[src/rtl/dac_frame_scheduler.sv]
// Sample tick generator and DAC A/B SPI frame sequencer for the wavegen.
// Define WAVEGEN_LDAC_SYNC_EN for a shared LDAC strobe after the last frame.
module dac_frame_scheduler #(
  parameter int unsigned SAMPLE_DIV    = 2000,
  parameter int unsigned SETTLE_CYCLES = 4,
  parameter logic [2:0]  CMD_BITS      = 3'b011,
  parameter int unsigned LDAC_CYCLES   = 2
) (
  input  logic        clk,
  input  logic        rst,
  input  logic        enable_a,
  input  logic        enable_b,
  input  logic [11:0] dac_a_word,
  input  logic [11:0] dac_b_word,
  input  logic        spi_ack,
  input  logic        clr_overrun,
  output logic        clk_sampling,
  output logic        spi_req,
  output logic [15:0] spi_data,
  output logic        ldac_n,
  output logic        busy,
  output logic        overrun,
  output logic        overrun_flag
);

  localparam int CW = $clog2(SAMPLE_DIV);
  localparam int SW = $clog2(SETTLE_CYCLES + 1);

  if (SAMPLE_DIV < 2 || SETTLE_CYCLES < 1 || LDAC_CYCLES < 1) begin : g_bad_param
    $error("dac_frame_scheduler: parameter out of range");
  end

  typedef enum logic [2:0] {
    IDLE,
    SETTLE,
    XFER_A,
`ifdef WAVEGEN_LDAC_SYNC_EN
    XFER_B,
    LATCH
`else
    XFER_B
`endif
  } state_t;

`ifdef WAVEGEN_LDAC_SYNC_EN
  localparam state_t DONE = LATCH;
  localparam int LW = $clog2(LDAC_CYCLES + 1);
  logic [LW-1:0] lcnt;
`else
  localparam state_t DONE = IDLE;
`endif

  state_t        state;
  state_t        state_d;
  logic [CW-1:0] cnt;
  logic [SW-1:0] scnt;
  logic [11:0]   word_b;
  logic          en_b_q;
  logic          tick_d;
  logic          frame_done;

  assign tick_d     = (cnt == CW'(SAMPLE_DIV - 2));
  assign frame_done = spi_req && spi_ack;

  always_comb begin
    state_d = state;
    unique case (state)
      IDLE: begin
        if (clk_sampling) state_d = SETTLE;
      end
      SETTLE: begin
        if (scnt == '0) begin
          if (enable_a)      state_d = XFER_A;
          else if (enable_b) state_d = XFER_B;
          else               state_d = IDLE;
        end
      end
      XFER_A: begin
        if (frame_done) state_d = en_b_q ? XFER_B : DONE;
      end
      XFER_B: begin
        if (frame_done) state_d = DONE;
      end
`ifdef WAVEGEN_LDAC_SYNC_EN
      LATCH: begin
        if (lcnt == '0) state_d = IDLE;
      end
`endif
      default: state_d = IDLE;
    endcase
  end

  // overrun looks ahead at state_d so the pulse lines up with the dropped tick
  always_ff @(posedge clk or posedge rst) begin
    if (rst) begin
      cnt          <= '0;
      clk_sampling <= 1'b0;
      state        <= IDLE;
      scnt         <= '0;
      word_b       <= '0;
      en_b_q       <= 1'b0;
      spi_req      <= 1'b0;
      spi_data     <= '0;
      busy         <= 1'b0;
      overrun      <= 1'b0;
      overrun_flag <= 1'b0;
`ifdef WAVEGEN_LDAC_SYNC_EN
      lcnt         <= '0;
      ldac_n       <= 1'b1;
`endif
    end else begin
      cnt          <= (cnt == CW'(SAMPLE_DIV - 1)) ? '0 : cnt + 1'b1;
      clk_sampling <= tick_d;
      state        <= state_d;
      busy         <= (state_d != IDLE);
      overrun      <= tick_d && (state_d != IDLE);
      if (overrun)          overrun_flag <= 1'b1;
      else if (clr_overrun) overrun_flag <= 1'b0;

      unique case (state)
        IDLE: begin
          scnt <= SW'(SETTLE_CYCLES - 1);
        end
        SETTLE: begin
          if (scnt != '0) begin
            scnt <= scnt - 1'b1;
          end else begin
            word_b <= dac_b_word;
            en_b_q <= enable_b;
            if (enable_a) begin
              spi_req  <= 1'b1;
              spi_data <= {1'b0, CMD_BITS, dac_a_word};
            end else if (enable_b) begin
              spi_req  <= 1'b1;
              spi_data <= {1'b1, CMD_BITS, dac_b_word};
            end
          end
        end
        XFER_A: begin
          if (frame_done) begin
            spi_req <= 1'b0;
            if (en_b_q) begin
              spi_data <= {1'b1, CMD_BITS, word_b};
            end else begin
`ifdef WAVEGEN_LDAC_SYNC_EN
              ldac_n <= 1'b0;
              lcnt   <= LW'(LDAC_CYCLES - 1);
`endif
            end
          end
        end
        XFER_B: begin
          // entered from XFER_A with req low: one idle gap, then request
          if (!spi_req) begin
            spi_req <= 1'b1;
          end else if (spi_ack) begin
            spi_req <= 1'b0;
`ifdef WAVEGEN_LDAC_SYNC_EN
            ldac_n  <= 1'b0;
            lcnt    <= LW'(LDAC_CYCLES - 1);
`endif
          end
        end
`ifdef WAVEGEN_LDAC_SYNC_EN
        LATCH: begin
          if (lcnt == '0) ldac_n <= 1'b1;
          else            lcnt   <= lcnt - 1'b1;
        end
`endif
        default: ;
      endcase
    end
  end

`ifndef WAVEGEN_LDAC_SYNC_EN
  assign ldac_n = 1'b0;
`endif

endmodule

[config.mk]
export PLATFORM = ihp-sg13g2
export DESIGN_NAME = dac_frame_scheduler
export DESIGN_NICKNAME = d
export VERILOG_FILES = /design/src/rtl/dac_frame_scheduler.sv
export SDC_FILE = /design/constraint.sdc
export NUM_CORES = 1
export LEC_CHECK = 0
export ABC_AREA = 1
export ABC_CLOCK_PERIOD_IN_PS = 2100
export BUFFER_PORTS_ARGS = -buffer_cell sg13g2_buf_2
export CAP_MARGIN = 25
export CORE_AREA = 20 20 106 109
export CTS_CLUSTER_SIZE = 4
export DETAILED_ROUTE_END_ITERATION = 10
export DIE_AREA = 0 0 126 129
export GPL_ROUTABILITY_DRIVEN = 0
export PLACE_DENSITY = 0.95
export SLEW_MARGIN = 10
export SYNTH_ARGS = -nofsm -noshare
export SYNTH_HDL_FRONTEND = slang
export SYNTH_SLANG_ARGS = --single-unit
[constraint.sdc]
create_clock -name clk -period 2.1 [get_ports clk]
set_clock_uncertainty 0.2 [all_clocks]
set_input_delay 0 -clock clk [delete_from_list [all_inputs] [get_ports clk]]
set_output_delay 0 -clock clk [all_outputs]
set_load 0.01 [all_outputs]
* Word-level counts from Yosys, hierarchy flattened
Index checks and enable logic that the tools add are counted.
** Cells by class
- Add/sub/neg operators :: 2
- Equality and inequality tests :: 10
- Multiplexer cells :: 26
- Bitwise logic cells :: 1
- Reductions and logical operators :: 14
** Operators by type and width (count)
- 2-to-1 mux 16 bit :: 5
- one-hot mux 16 bit (2 select lines) :: 1
- equality test 11 bit, second input constant :: 2
- 2-to-1 mux 3 bit :: 5
- one-hot mux 3 bit (4 select lines) :: 1
- adder 11 x 1 -> 11 bit, second input constant :: 1
- 2-to-1 mux 11 bit :: 1
- nonzero test 3 bit :: 3
- 2-to-1 mux 1 bit :: 8
- != test 2 bit, second input constant :: 4
- equality test 3 x 2 -> 1 bit, second input constant :: 2
- logical NOT 3 bit :: 2
- 2-to-1 mux 2 bit :: 3
- one-hot mux 3 bit (2 select lines) :: 1
- nonzero test 2 bit :: 3
- AND reduction 5 bit :: 1
- AND reduction 2 bit :: 2
- AND reduction 4 bit :: 1
- equality test 3 x 1 -> 1 bit, second input constant :: 1
- != test 3 bit, second input constant :: 1
- one-hot mux 1 bit (3 select lines) :: 1
- subtractor 3 x 1 -> 3 bit, second input constant :: 1
- logical AND 1 bit :: 2
- NOT 1 bit :: 1
** Word-level totals
- Register bits after elaboration :: 51
- Bits of input ports :: 30
- Output and inout bits :: 22
- Logic and storage cells :: 64

* Longest topological paths before layout
Gate-level depths: netlist of the first run.
- Depth in word-level cells :: 6
- Gate-level depth with buffers :: 10
- Gate-level depth less buffers :: 8

* Worst setup path after synthesis of the first run
Ideal clock, no wire load.
- Path kind :: flip-flop to flip-flop
- Start point :: register cnt[0]
- End point :: register cnt[10]
- Setup time :: 119 ps
- Data arrival time :: 911 ps
- Data required time :: 1781 ps
- Setup slack :: 870 ps
- Cell stages (with the launch flop) :: 8
- Path buffers :: 0
- Period minus slack after synthesis :: 1230 ps
- Path through :: dfrbpq_1 nand2_2 nor3_2 nand3_1 nor3_2 nand2_2 nand2b_2 nor2b_2
** On the way
- Longest elaborated chain between the ends :: 2
- Elaborated cells between the ends (all ways) :: 3
- Those cells by class :: add/sub: 1; eq/ne: 1; mux: 1
** Ends and longest elaborated chain
- from (decl) :: RTL line 55 : logic [CW-1:0] cnt;
- from (signal assigned) :: RTL line 112 : cnt <= (cnt == CW'(SAMPLE_DIV - 1)) ? '0 : cnt + 1'b1;
- adder 11 x 1 -> 11 bit or equality test 11 bit (tied branches) :: RTL line 112
- 2-to-1 mux 11 bit (*) :: RTL line 112
Mark *: on every way between the ends. The rest lies on a longest branch, timed or not.
A chain may end at the register's enable or synchronous reset.

* Worst setup path in the final report of the first run
- Start point :: register state[1]
- End point :: register spi_data[3]
** On the way
- Longest elaborated chain between the ends :: 3
- Elaborated cells between the ends (all ways) :: 9
- Those cells by class :: eq/ne: 6; mux: 1; reduce/logical: 2
** Ends and longest elaborated chain
- from (decl) :: RTL line 53 : state_t state;
- from (signal assigned) :: RTL line 114 : state <= state_d;
- equality test 3 x 1 -> 1 bit or equality test 3 x 2 -> 1 bit (tied branches) :: RTL line 120 : unique case (state)
- != test 3 bit (no line), or another cell as far along
- AND reduction 5 bit (no line)
- to (signal assigned) :: RTL line 132 : spi_data <= {1'b0, CMD_BITS, dac_a_word};
- to (signal assigned) :: RTL line 135 : spi_data <= {1'b1, CMD_BITS, dac_b_word};
- to (signal assigned) :: RTL line 143 : spi_data <= {1'b1, CMD_BITS, word_b};
- to (decl) :: RTL line 19 : output logic [15:0] spi_data,
Several ways; a longest one is shown, not always the timed one.

==> flow_summary.toml, run 1 <==
[outcome]
status = "finished, final reports clean"

[worst_setup_path]
crit_type = "flop to flop"
crit_start = "state[1]"
critPathMaxFanout = 8
cp-start-kind = "flop"
rr_startpoint = "state[1]"
cp-end-kind = "flop"
worstPathArrival_ns = 1.58
worstPathRequired_ns = 2.00

[floorplanning]
io_pins = 52
core-area_sq_um = 7105
fp.dieH_um = 129
tapCellCount = 0
core.rowCount = 22
start_util_pct = 59.12
dieArea_sq_um = 16250
fp.dieW_um = 126

[timing]
drv_fanout = 0
max_freq_mhz = 593.5
tightest_slew_ns = 0.4369
finalMaxSlewViolations = 0
tns_ns = 0
period_minus_slack_ns = 1.685
rsz0062_at_grt = "false"
report.final.hold_viol_count = 0
final.period_utilization_pct = 80.24
setup_viol = 0
relSlewSlack_pct = 82.57

[pwr]
max-vdd-ir-drop_v = 0.004143
seq_power_share_pct = 60.4
clkPwrFrac_pct = 11.8
combPwrFrac_pct = 27.8
internal-power_w = 0.002148
power_density_nw_per_um2 = 546.1
total_leakage_power_nw = 156.5
p_sw_share_pct = 26.08
p_switching_w = 0.0007579

[final_layout]
n_fill_cell = 284
multi_input_comb_area_sq_um = 1531
seq_area_sq_um = 2351
drive_gt1_share_pct = 18.41
nets = 396
final_util_pct = 74.90
synthToLayoutAreaGrowth_pct = 26.70
num_antenna_cells = 0

[drt]
first_iter_violations = 132
wl_per_cell_um = 25.43
viasPerCell = 6.041
antenna_left = 0
route.vias.total = 2199
wl_um = 9255
firstDrtPassIters = 4
drc = 0

[synthesis]
synth_cells = 265
synth.avg_cell_area_sq_um = 15.85
ys_ff_latch = 48
yosysTopAreaCellShare_pct = 55.98
synth-main-ff-cell = "dfrbpq_1"
synth_area_sq_um = 4200
ys_types = 29
synth_area_leaders = "dfrbpq_1, o21ai_1, nand2_1"
yosysMostFrequentCell = "nand2_1"
yosys-top-cells-count = "nand2_1, dfrbpq_1, o21ai_1, inv_1"
synth.yosys.warnings = 1
synth_top_area_cell = "dfrbpq_1"
ys_seq_area_share_pct = 55.98

[min_path]
hp-start = "scnt[2]"
min_path_type = "flop to flop"

[clock_tree]
path_clk_slew_ns = 0.05
cts_tree = "built"
numCtsBuffers = 9
cts_setup_buffers = 0
clockBufferDepth = 2
clock-sinks = 48
cts-root-buf = "buf_4"
htreeDepth = 3
clk_latency_ns = 0.23

[global_route]
grt_max_degree = 9
grtUsageTotal_pct = 8.174
grt-ovfl-total = 0
grt_antenna_before_repair = 0
grt_pass1_wl_um = 14400
grt_pass1_vias = 2156

[placed_design]
dp_hpwl_um = 6207
portBuffers = 49

[flow_run]
maxCapViolations = 0
-- worst max-delay path: stages, from the launching register on --
cell      delay, ns
dfrbpq_1       0.21
inv_1          0.11
nor2_1         0.11
nand2_1        0.06
inv_1          0.07
o21ai_1        0.27
buf_1          0.21
buf_1          0.18
nand2_1        0.08
o21ai_1        0.05
-- path summary, 6_finish.rpt --
| path | to | slack (ns) | depth (start not counted) |
|---|---|---|---|
| hold reg to reg | scnt[2] | 0.08 | 2 |
| setup / recovery | spi_data[3] | 0.41 | 9 |
| setup reg to reg | spi_data[3] | 0.41 | 9 |
| max in group asynchronous | busy | 0.88 | 6 |
| min in group asynchronous | word_b[3] | 0.20 | 3 |
| hold / removal | scnt[2] | 0.08 | 2 |
-- cells in the final DEF (no fill, tap or decap), types with 3 or more instances in the layout --
cell           instances
a21o_1                 3
a21oi_1               16
buf_1                 21
buf_2                 49
buf_4                  9
dfrbpq_1              48
dlygate4sd3_1         32
inv_1                 32
nand2_1               52
nand3_1                4
nand4_1                3
nor2_1                 8
nor2b_1               16
nor3_1                 5
nor3_2                 3
o21ai_1               45
xnor2_1                4
-- sequential cells by signal, indices dropped and copies added, names as in the netlist --
signal / count
cnt: 11
spi_req: 1
en_b_q: 1
state: 2
overrun: 1
spi_data: 14
scnt: 3
clk_sampling: 1
overrun_flag: 1
word_b: 12
busy: 1
-- layer usage --
layer   track usage (%)  wire length [um]  up-vias
Metal5                0                 4        -
Metal3            10.15              3314      114
Metal2            23.56              5164      994
Metal4            1.078               772        2
Metal1                -                 -     1089
-- area by class of cell --
class	count	area share, %
Timing Repair Buffer	102	21.04
Inverter	32	3.273
Multi-Input combinational cell	171	28.78
Tie cell	2	0.2728
Clock buffer	9	2.455
Sequential cell	48	44.19
-- power by group through the flow --
stage / Sequential, W / Clock [W] / Combinational [W]
after floorplan: 0.00176 / 0 / 0.000509
after global placement: 0.00175 / 0 / 0.000680
after detailed placement: 0.00176 / 0 / 0.000722
after CTS: 0.00175 / 0.000342 / 0.000777
after global routing: 0.00177 / 0.000374 / 0.000890
final: 0.00176 / 0.000342 / 0.000809
-- through the flow --
stage               setup WS, ns  hold WS (ns)  power, W  cells  instance area [sq um]
floorplan                 0.8532      -0.07792  0.002272    266                   4208
global placement          0.5938     -0.001891  0.002431    323                   4668
detailed placement        0.4928     -0.002592  0.002482    323                   4668
CTS                       0.4740       0.08606  0.002865    364                   5322
global route              0.2951       0.09908  0.003036    364                   5322
finish                    0.4150       0.08476  0.002906    364                   5322
-- repair_timing --
item	4_1_cts	5_1_grt
endpoints found under the hold margin	34	0
hold buffers	32	0
gates resized for setup	0	0
-- cells by family after synthesis --
logic type / Yosys count / synth area share (%)
AO/OA/AOI/OAI: 65 / 14.34
buffers and inverters: 45 / 7.387
XOR/XNOR: 5 / 1.728
other: 1 / 0.1728
flip-flops: 48 / 55.98
AND/OR/NAND/NOR: 101 / 20.39
(Power assumes the default switching activity.)
==> run 2, diff against run 1 <==
--- a/config.mk
+++ b/config.mk
@@ -6,15 +6,15 @@
 export NUM_CORES = 1
 export LEC_CHECK = 0
 export ABC_AREA = 1
-export ABC_CLOCK_PERIOD_IN_PS = 2100
+export ABC_CLOCK_PERIOD_IN_PS = 1700
 export BUFFER_PORTS_ARGS = -buffer_cell sg13g2_buf_2
 export CAP_MARGIN = 25
-export CORE_AREA = 20 20 106 109
+export CORE_AREA = 20 20 110 113
 export CTS_CLUSTER_SIZE = 4
 export DETAILED_ROUTE_END_ITERATION = 10
-export DIE_AREA = 0 0 126 129
+export DIE_AREA = 0 0 130 133
 export GPL_ROUTABILITY_DRIVEN = 0
-export PLACE_DENSITY = 0.95
+export PLACE_DENSITY = 0.9
 export SLEW_MARGIN = 10
 export SYNTH_ARGS = -nofsm -noshare
 export SYNTH_HDL_FRONTEND = slang
==> constraint.sdc (replaced) <==
create_clock -name clk -period 1.7 [get_ports clk]
set_clock_uncertainty 0.2 [all_clocks]
set_input_delay 0 -clock clk [delete_from_list [all_inputs] [get_ports clk]]
set_output_delay 0 -clock clk [all_outputs]
set_load 0.01 [all_outputs]
==> run 2 against run 1 <==
Net effect:
- critical path depth increased by 1
- highest routed layer unchanged
- register-to-register slack got worse by 0.23 ns
- die area up 6.4%
- clock power increased by 23%
- largest cell class unchanged
- global-route usage is 1.1 points lower
- wire length shrank 4.4%
- utilization shrank 7.2 points
- first-iteration DRC count rose by 37%
- sequential power increased by 23%
- combinational power up 19%
- design area decreased by 0.72%
==> flow_summary.toml, run 2 (synthesis results as in run 1) <==
[outcome]
status = "finished, final reports clean"

[final_layout]
largest_reg_flops = 14
final_cell_mix = "nand2_1, buf_2, dfrbpq_1"
drive_gt1_share_pct = 19.06
num_antenna_cells = 0
largest-register = "spi_data"
synthToLayoutAreaGrowth_pct = 25.79
layout_commonest_cell = "nand2_1"
largest_registers = "spi_data (14), word_b (12), cnt (11)"
n_fill_cell = 342
nets = 394

[worst_setup_path]
crit_type = "flop to flop"
critPathMaxFanout = 7
crit_path_end = "spi_data[4]"
worstPathArrival_ns = 1.42
cp-end-kind = "flop"
rr_startpoint = "state[0]"
crit_slowest_cell = "dfrbpq_1"
cp-start-kind = "flop"
crit_start = "state[0]"
path_cells = "inv_1 -> nor2_2 -> inv_1 -> a21oi_1 -> a21oi_1 -> o21ai_1 -> buf_2 -> buf_1 -> nand2_1 -> o21ai_1"
slowest_delay_ns = 0.20
worstPathRequired_ns = 1.60
reg2reg_depth = 10
r2r_setup_slack_ns = 0.18
r2r-end = "spi_data[4]"

[drt]
first_iter_violations = 181
wl_um = 8846
wl_metal4_um = 588
firstDrtPassIters = 4
route.vias.total = 2172
wl_per_cell_um = 24.44
drc = 0
route.metal3.wl_um = 3489
routedLengthmetal2_um = 4738
antenna_left = 0
viasPerCell = 6.000

[clock_tree]
cts_resized = 0
clockBufferDepth = 2
cts-root-buf = "buf_4"
clk_latency_ns = 0.23
cts_hold_buf = 29
cts_setup_buffers = 0
clock-sinks = 48
htreeDepth = 3
numCtsBuffers = 9
cts_tree = "built"
path_clk_slew_ns = 0.05

[timing]
setup_viol = 0
tns_ns = 0
final.period_utilization_pct = 89.29
max_freq_mhz = 658.8
rsz0062_at_grt = "false"
drv_fanout = 0
tightest_slew_ns = 0.4192
holdWs_ns = 0.08613
finalMaxSlewViolations = 0
period_minus_slack_ns = 1.518
relSlewSlack_pct = 83.28
report.final.hold_viol_count = 0

[floorplanning]
start_util_pct = 53.82
fp.dieW_um = 130
io_pins = 52
tapCellCount = 0
fp.dieH_um = 133
core.rowCount = 23
dieArea_sq_um = 17290
core-area_sq_um = 7804

[placed_design]
portBuffers = 49
dp_hpwl_um = 6116

[global_route]
grt-ovfl-total = 0
grt_pass1_wl_um = 13620
grt_pass1_vias = 2147
grtUsageTotal_pct = 7.110
grt_max_degree = 9
grt_antenna_before_repair = 0

[flow_run]
maxCapViolations = 0

[min_path]
min_path_type = "flop to flop"

[pwr]
power_density_nw_per_um2 = 670.2
total_leakage_power_nw = 199.8
max-vdd-ir-drop_v = 0.004882
p_total_w = 0.003541
==> run 2: cell count changes in the layout (fill, tap and decap cells not counted), sizes merged <==
cell         previous run  this run
buf                    79        80
dlygate4sd3            32        29
==> run 2: worst min-delay path by stage <==
stage | slack [ns] | from | cells past startpoint | end
final | 0.09 | scnt[2] | 2 | scnt[2]
after global placement | -0.009 | dac_b_word[4] | 3 | word_b[4]
after CTS | 0.09 | scnt[2] | 2 | scnt[2]
after floorplan | -0.08 | enable_b | 2 | en_b_q
after detailed placement | -0.005 | dac_b_word[4] | 3 | word_b[4]
after global routing | 0.09 | overrun | 1 | overrun_flag
==> run 2: through the flow <==
stage	std cells	cell area, sq um	utilization [%]	setup WS (ns)
finish	362	5284	67.71	0.1820
detailed placement	324	4679	59.96	0.2278
CTS	362	5284	67.71	0.2046
global route	362	5284	67.71	0.04401
floorplan	266	4208	-	0.4532
global placement	324	4679	59.96	0.3420
==> run 2: layout make-up <==
class                           instances  area, sq um  area share, %
Clock buffer                            9        130.6          2.473
Inverter                               32        174.2          3.297
Multi-Input combinational cell        171         1531          28.98
Sequential cell                        48         2351          44.51
Tie cell                                2        14.52         0.2747
Timing Repair Buffer                  100         1081          20.47
==> run 2: critical path: cells and delay by family, from the launching register on <==
family | cells | cell delay [ns]
AOI/OAI and AO/OA | 4 | 0.37
and+or+nand+nor | 2 | 0.17
buffers and inverters | 4 | 0.45
DFF | 1 | 0.20
==> run 2: metal layers <==
metal / track usage [%] / vias to the layer above / part of all wire (%)
Metal1: - / 1094 / -
Metal3: 9.664 / 86 / 39
Metal5: 0 / - / 0.33
Metal2: 19.88 / 990 / 54
Metal4: 0.4707 / 2 / 6.6
==> run 2: where the power goes <==
part           switching (W)  internal (W)
combinational       0.000546      0.000415
clock               0.000227      0.000195
sequential          0.000129       0.00203
==> run 3, diff against run 2 <==
--- a/config.mk
+++ b/config.mk
@@ -9,10 +9,10 @@
 export ABC_CLOCK_PERIOD_IN_PS = 1700
 export BUFFER_PORTS_ARGS = -buffer_cell sg13g2_buf_2
 export CAP_MARGIN = 25
-export CORE_AREA = 20 20 110 113
+export CORE_AREA = 18 18 108 111
 export CTS_CLUSTER_SIZE = 4
 export DETAILED_ROUTE_END_ITERATION = 10
-export DIE_AREA = 0 0 130 133
+export DIE_AREA = 0 0 126 129
 export GPL_ROUTABILITY_DRIVEN = 0
 export PLACE_DENSITY = 0.9
 export SLEW_MARGIN = 10
==> run 3 against run 2 <==
Net effect:
- utilization decreased by 2.3 points
- design area increased by 0.86%
- non-clock buffer count grew 3
- worst hold slack got worse by 0.0028 ns
- final cell count grew 0.83%
- clock power hardly changed
- critical path depth down 2
- wire length is 8.2% lower
- largest power group unchanged
==> flow_summary.toml, run 3 (synthesis results as in run 1) <==
[drt]
firstDrtPassIters = 4
antenna_left = 0
first_iter_violations = 145
wl_um = 8123
drc = 0
wl_metal4_um = 377
route.metal3.wl_um = 3263
routedLengthmetal2_um = 4455
route.vias.total = 2100
wl_per_cell_um = 22.25
viasPerCell = 5.753

[floorplanning]
tapCellCount = 0
io_pins = 52
dieArea_sq_um = 16250
core-area_sq_um = 8143
start_util_pct = 51.58
fp.dieH_um = 129
fp.dieW_um = 126
core.rowCount = 24

[placed_design]
dp_cells = 324
dp_hpwl_um = 5665
portBuffers = 49

[final_layout]
final_cell_mix = "nand2_1, buf_2, dfrbpq_1"
largest_registers = "spi_data (14), word_b (12), cnt (11)"
largest_reg_flops = 14
num_antenna_cells = 0
drive_gt1_share_pct = 18.36
largest-register = "spi_data"
nets = 397
instances_no_fill = 365
n_fill_cell = 383
synthToLayoutAreaGrowth_pct = 26.87
layout_commonest_cell = "nand2_1"

[pwr]
max-vdd-ir-drop_v = 0.01322
power_density_nw_per_um2 = 665.6
internal-power_w = 0.002658
p_sw_share_pct = 25.06
combPwrFrac_pct = 27.4
clkPwrFrac_pct = 11.8
seq_power_share_pct = 60.8
p_switching_w = 0.0008888
total_leakage_power_nw = 215.9

[timing]
finalMaxSlewViolations = 0
tns_ns = 0
final.period_utilization_pct = 92.30
max_freq_mhz = 637.3
drv_fanout = 0
relSlewSlack_pct = 83.77
setup_viol = 0
rsz0062_at_grt = "false"
period_minus_slack_ns = 1.569
tightest_slew_ns = 0.4070
report.final.hold_viol_count = 0

[global_route]
grt_antenna_before_repair = 0
grt_pass1_wl_um = 12740
grtUsageTotal_pct = 7.294
grt_pass1_vias = 2034
grt-ovfl-total = 0
grt_max_degree = 9

[worst_setup_path]
critPathMaxFanout = 6
crit_type = "input pin to flop"
crit_family = "buffers and inverters"
cp-end-kind = "flop"
path_buf_inv = 4
cp_common_cell = "dlygate4sd3_1"
worstPathRequired_ns = 1.59
crit_slowest_cell = "dlygate4sd3_1"
path_cells = "dlygate4sd3_1 -> buf_2 -> nand2_1 -> dlygate4sd3_1 -> o21ai_1 -> dlygate4sd3_1 -> a21oi_1 -> o21ai_1"
slowest_delay_ns = 0.39
cp-start-kind = "input pin"
worstPathArrival_ns = 1.46

[clock_tree]
numCtsBuffers = 9
cts_resized = 0
clk_latency_ns = 0.22
cts_hold_buf = 32
clock-sinks = 48
path_clk_slew_ns = 0.04
cts_tree = "built"
clockBufferDepth = 2
cts_setup_buffers = 0
htreeDepth = 3
cts-root-buf = "buf_4"

[flow_run]
maxCapViolations = 0

[outcome]
status = "finished, final reports clean"

[min_path]
min_path_type = "flop to flop"
## run 3: worst register-to-register path, stage by stage (launching register included)
cell	delay, ns
dfrbpq_1	0.23
inv_1	0.10
nor2_1	0.16
nand2_1	0.08
inv_1	0.07
a22oi_1	0.11
nand2_1	0.05
dlygate4sd3_1	0.36
## run 3: worst paths after layout
kind	slack, ns	end	from	cells after the start
max	0.13	spi_data[7]	enable_a	8
min	0.08	scnt[2]	scnt[2]	2
max reg2reg	0.22	state[0]	state[1]	7
min reg2reg	0.08	scnt[2]	scnt[2]	2
max in group asynchronous	0.59	word_b[10]	rst	5
min in group asynchronous	0.39	en_b_q	rst	4
## run 3: metrics by stage
stage	setup slack (ns)	hold WS [ns]	util (%)	total power, W	instance area (sq um)
2_1_floorplan	0.4532	-0.07792	-	0.002807	4208
3_3_place_gp	0.3557	-0.006612	57.42	0.003009	4676
3_5_place_dp	0.2835	-0.002873	57.42	0.003049	4676
4_1_cts	0.1501	0.08375	65.44	0.003537	5329
5_1_grt	0.07112	0.1054	65.44	0.003736	5329
6_report	0.1309	0.08331	65.44	0.003547	5329
## run 3: layout make-up
| cell class | count | area [sq um] | area share [%] |
|---|---|---|---|
| Sequential cell | 48 | 2351 | 44.13 |
| Clock buffer | 9 | 130.6 | 2.451 |
| Inverter | 32 | 174.2 | 3.269 |
| Multi-Input combinational cell | 171 | 1531 | 28.74 |
| Tie cell | 2 | 14.52 | 0.2724 |
| Timing Repair Buffer | 103 | 1127 | 21.14 |
## run 3: power groups by stage
stage / logic (W) / clock network [W] / registers, W
after floorplan: 0.000629 / 0 / 0.00218
after global placement: 0.000843 / 0 / 0.00217
after detailed placement: 0.000878 / 0 / 0.00217
after CTS: 0.000950 / 0.000436 / 0.00215
after global routing: 0.00108 / 0.000476 / 0.00218
final: 0.000972 / 0.000420 / 0.00216
## run 3: metal layers
layer   up-vias  GRT usage (%)  share of wire (%)
Metal3       59          9.951                 40
Metal1     1089              -                  -
Metal5        -              0               0.32
Metal2      949          20.62                 55
Metal4        3         0.1825                4.6
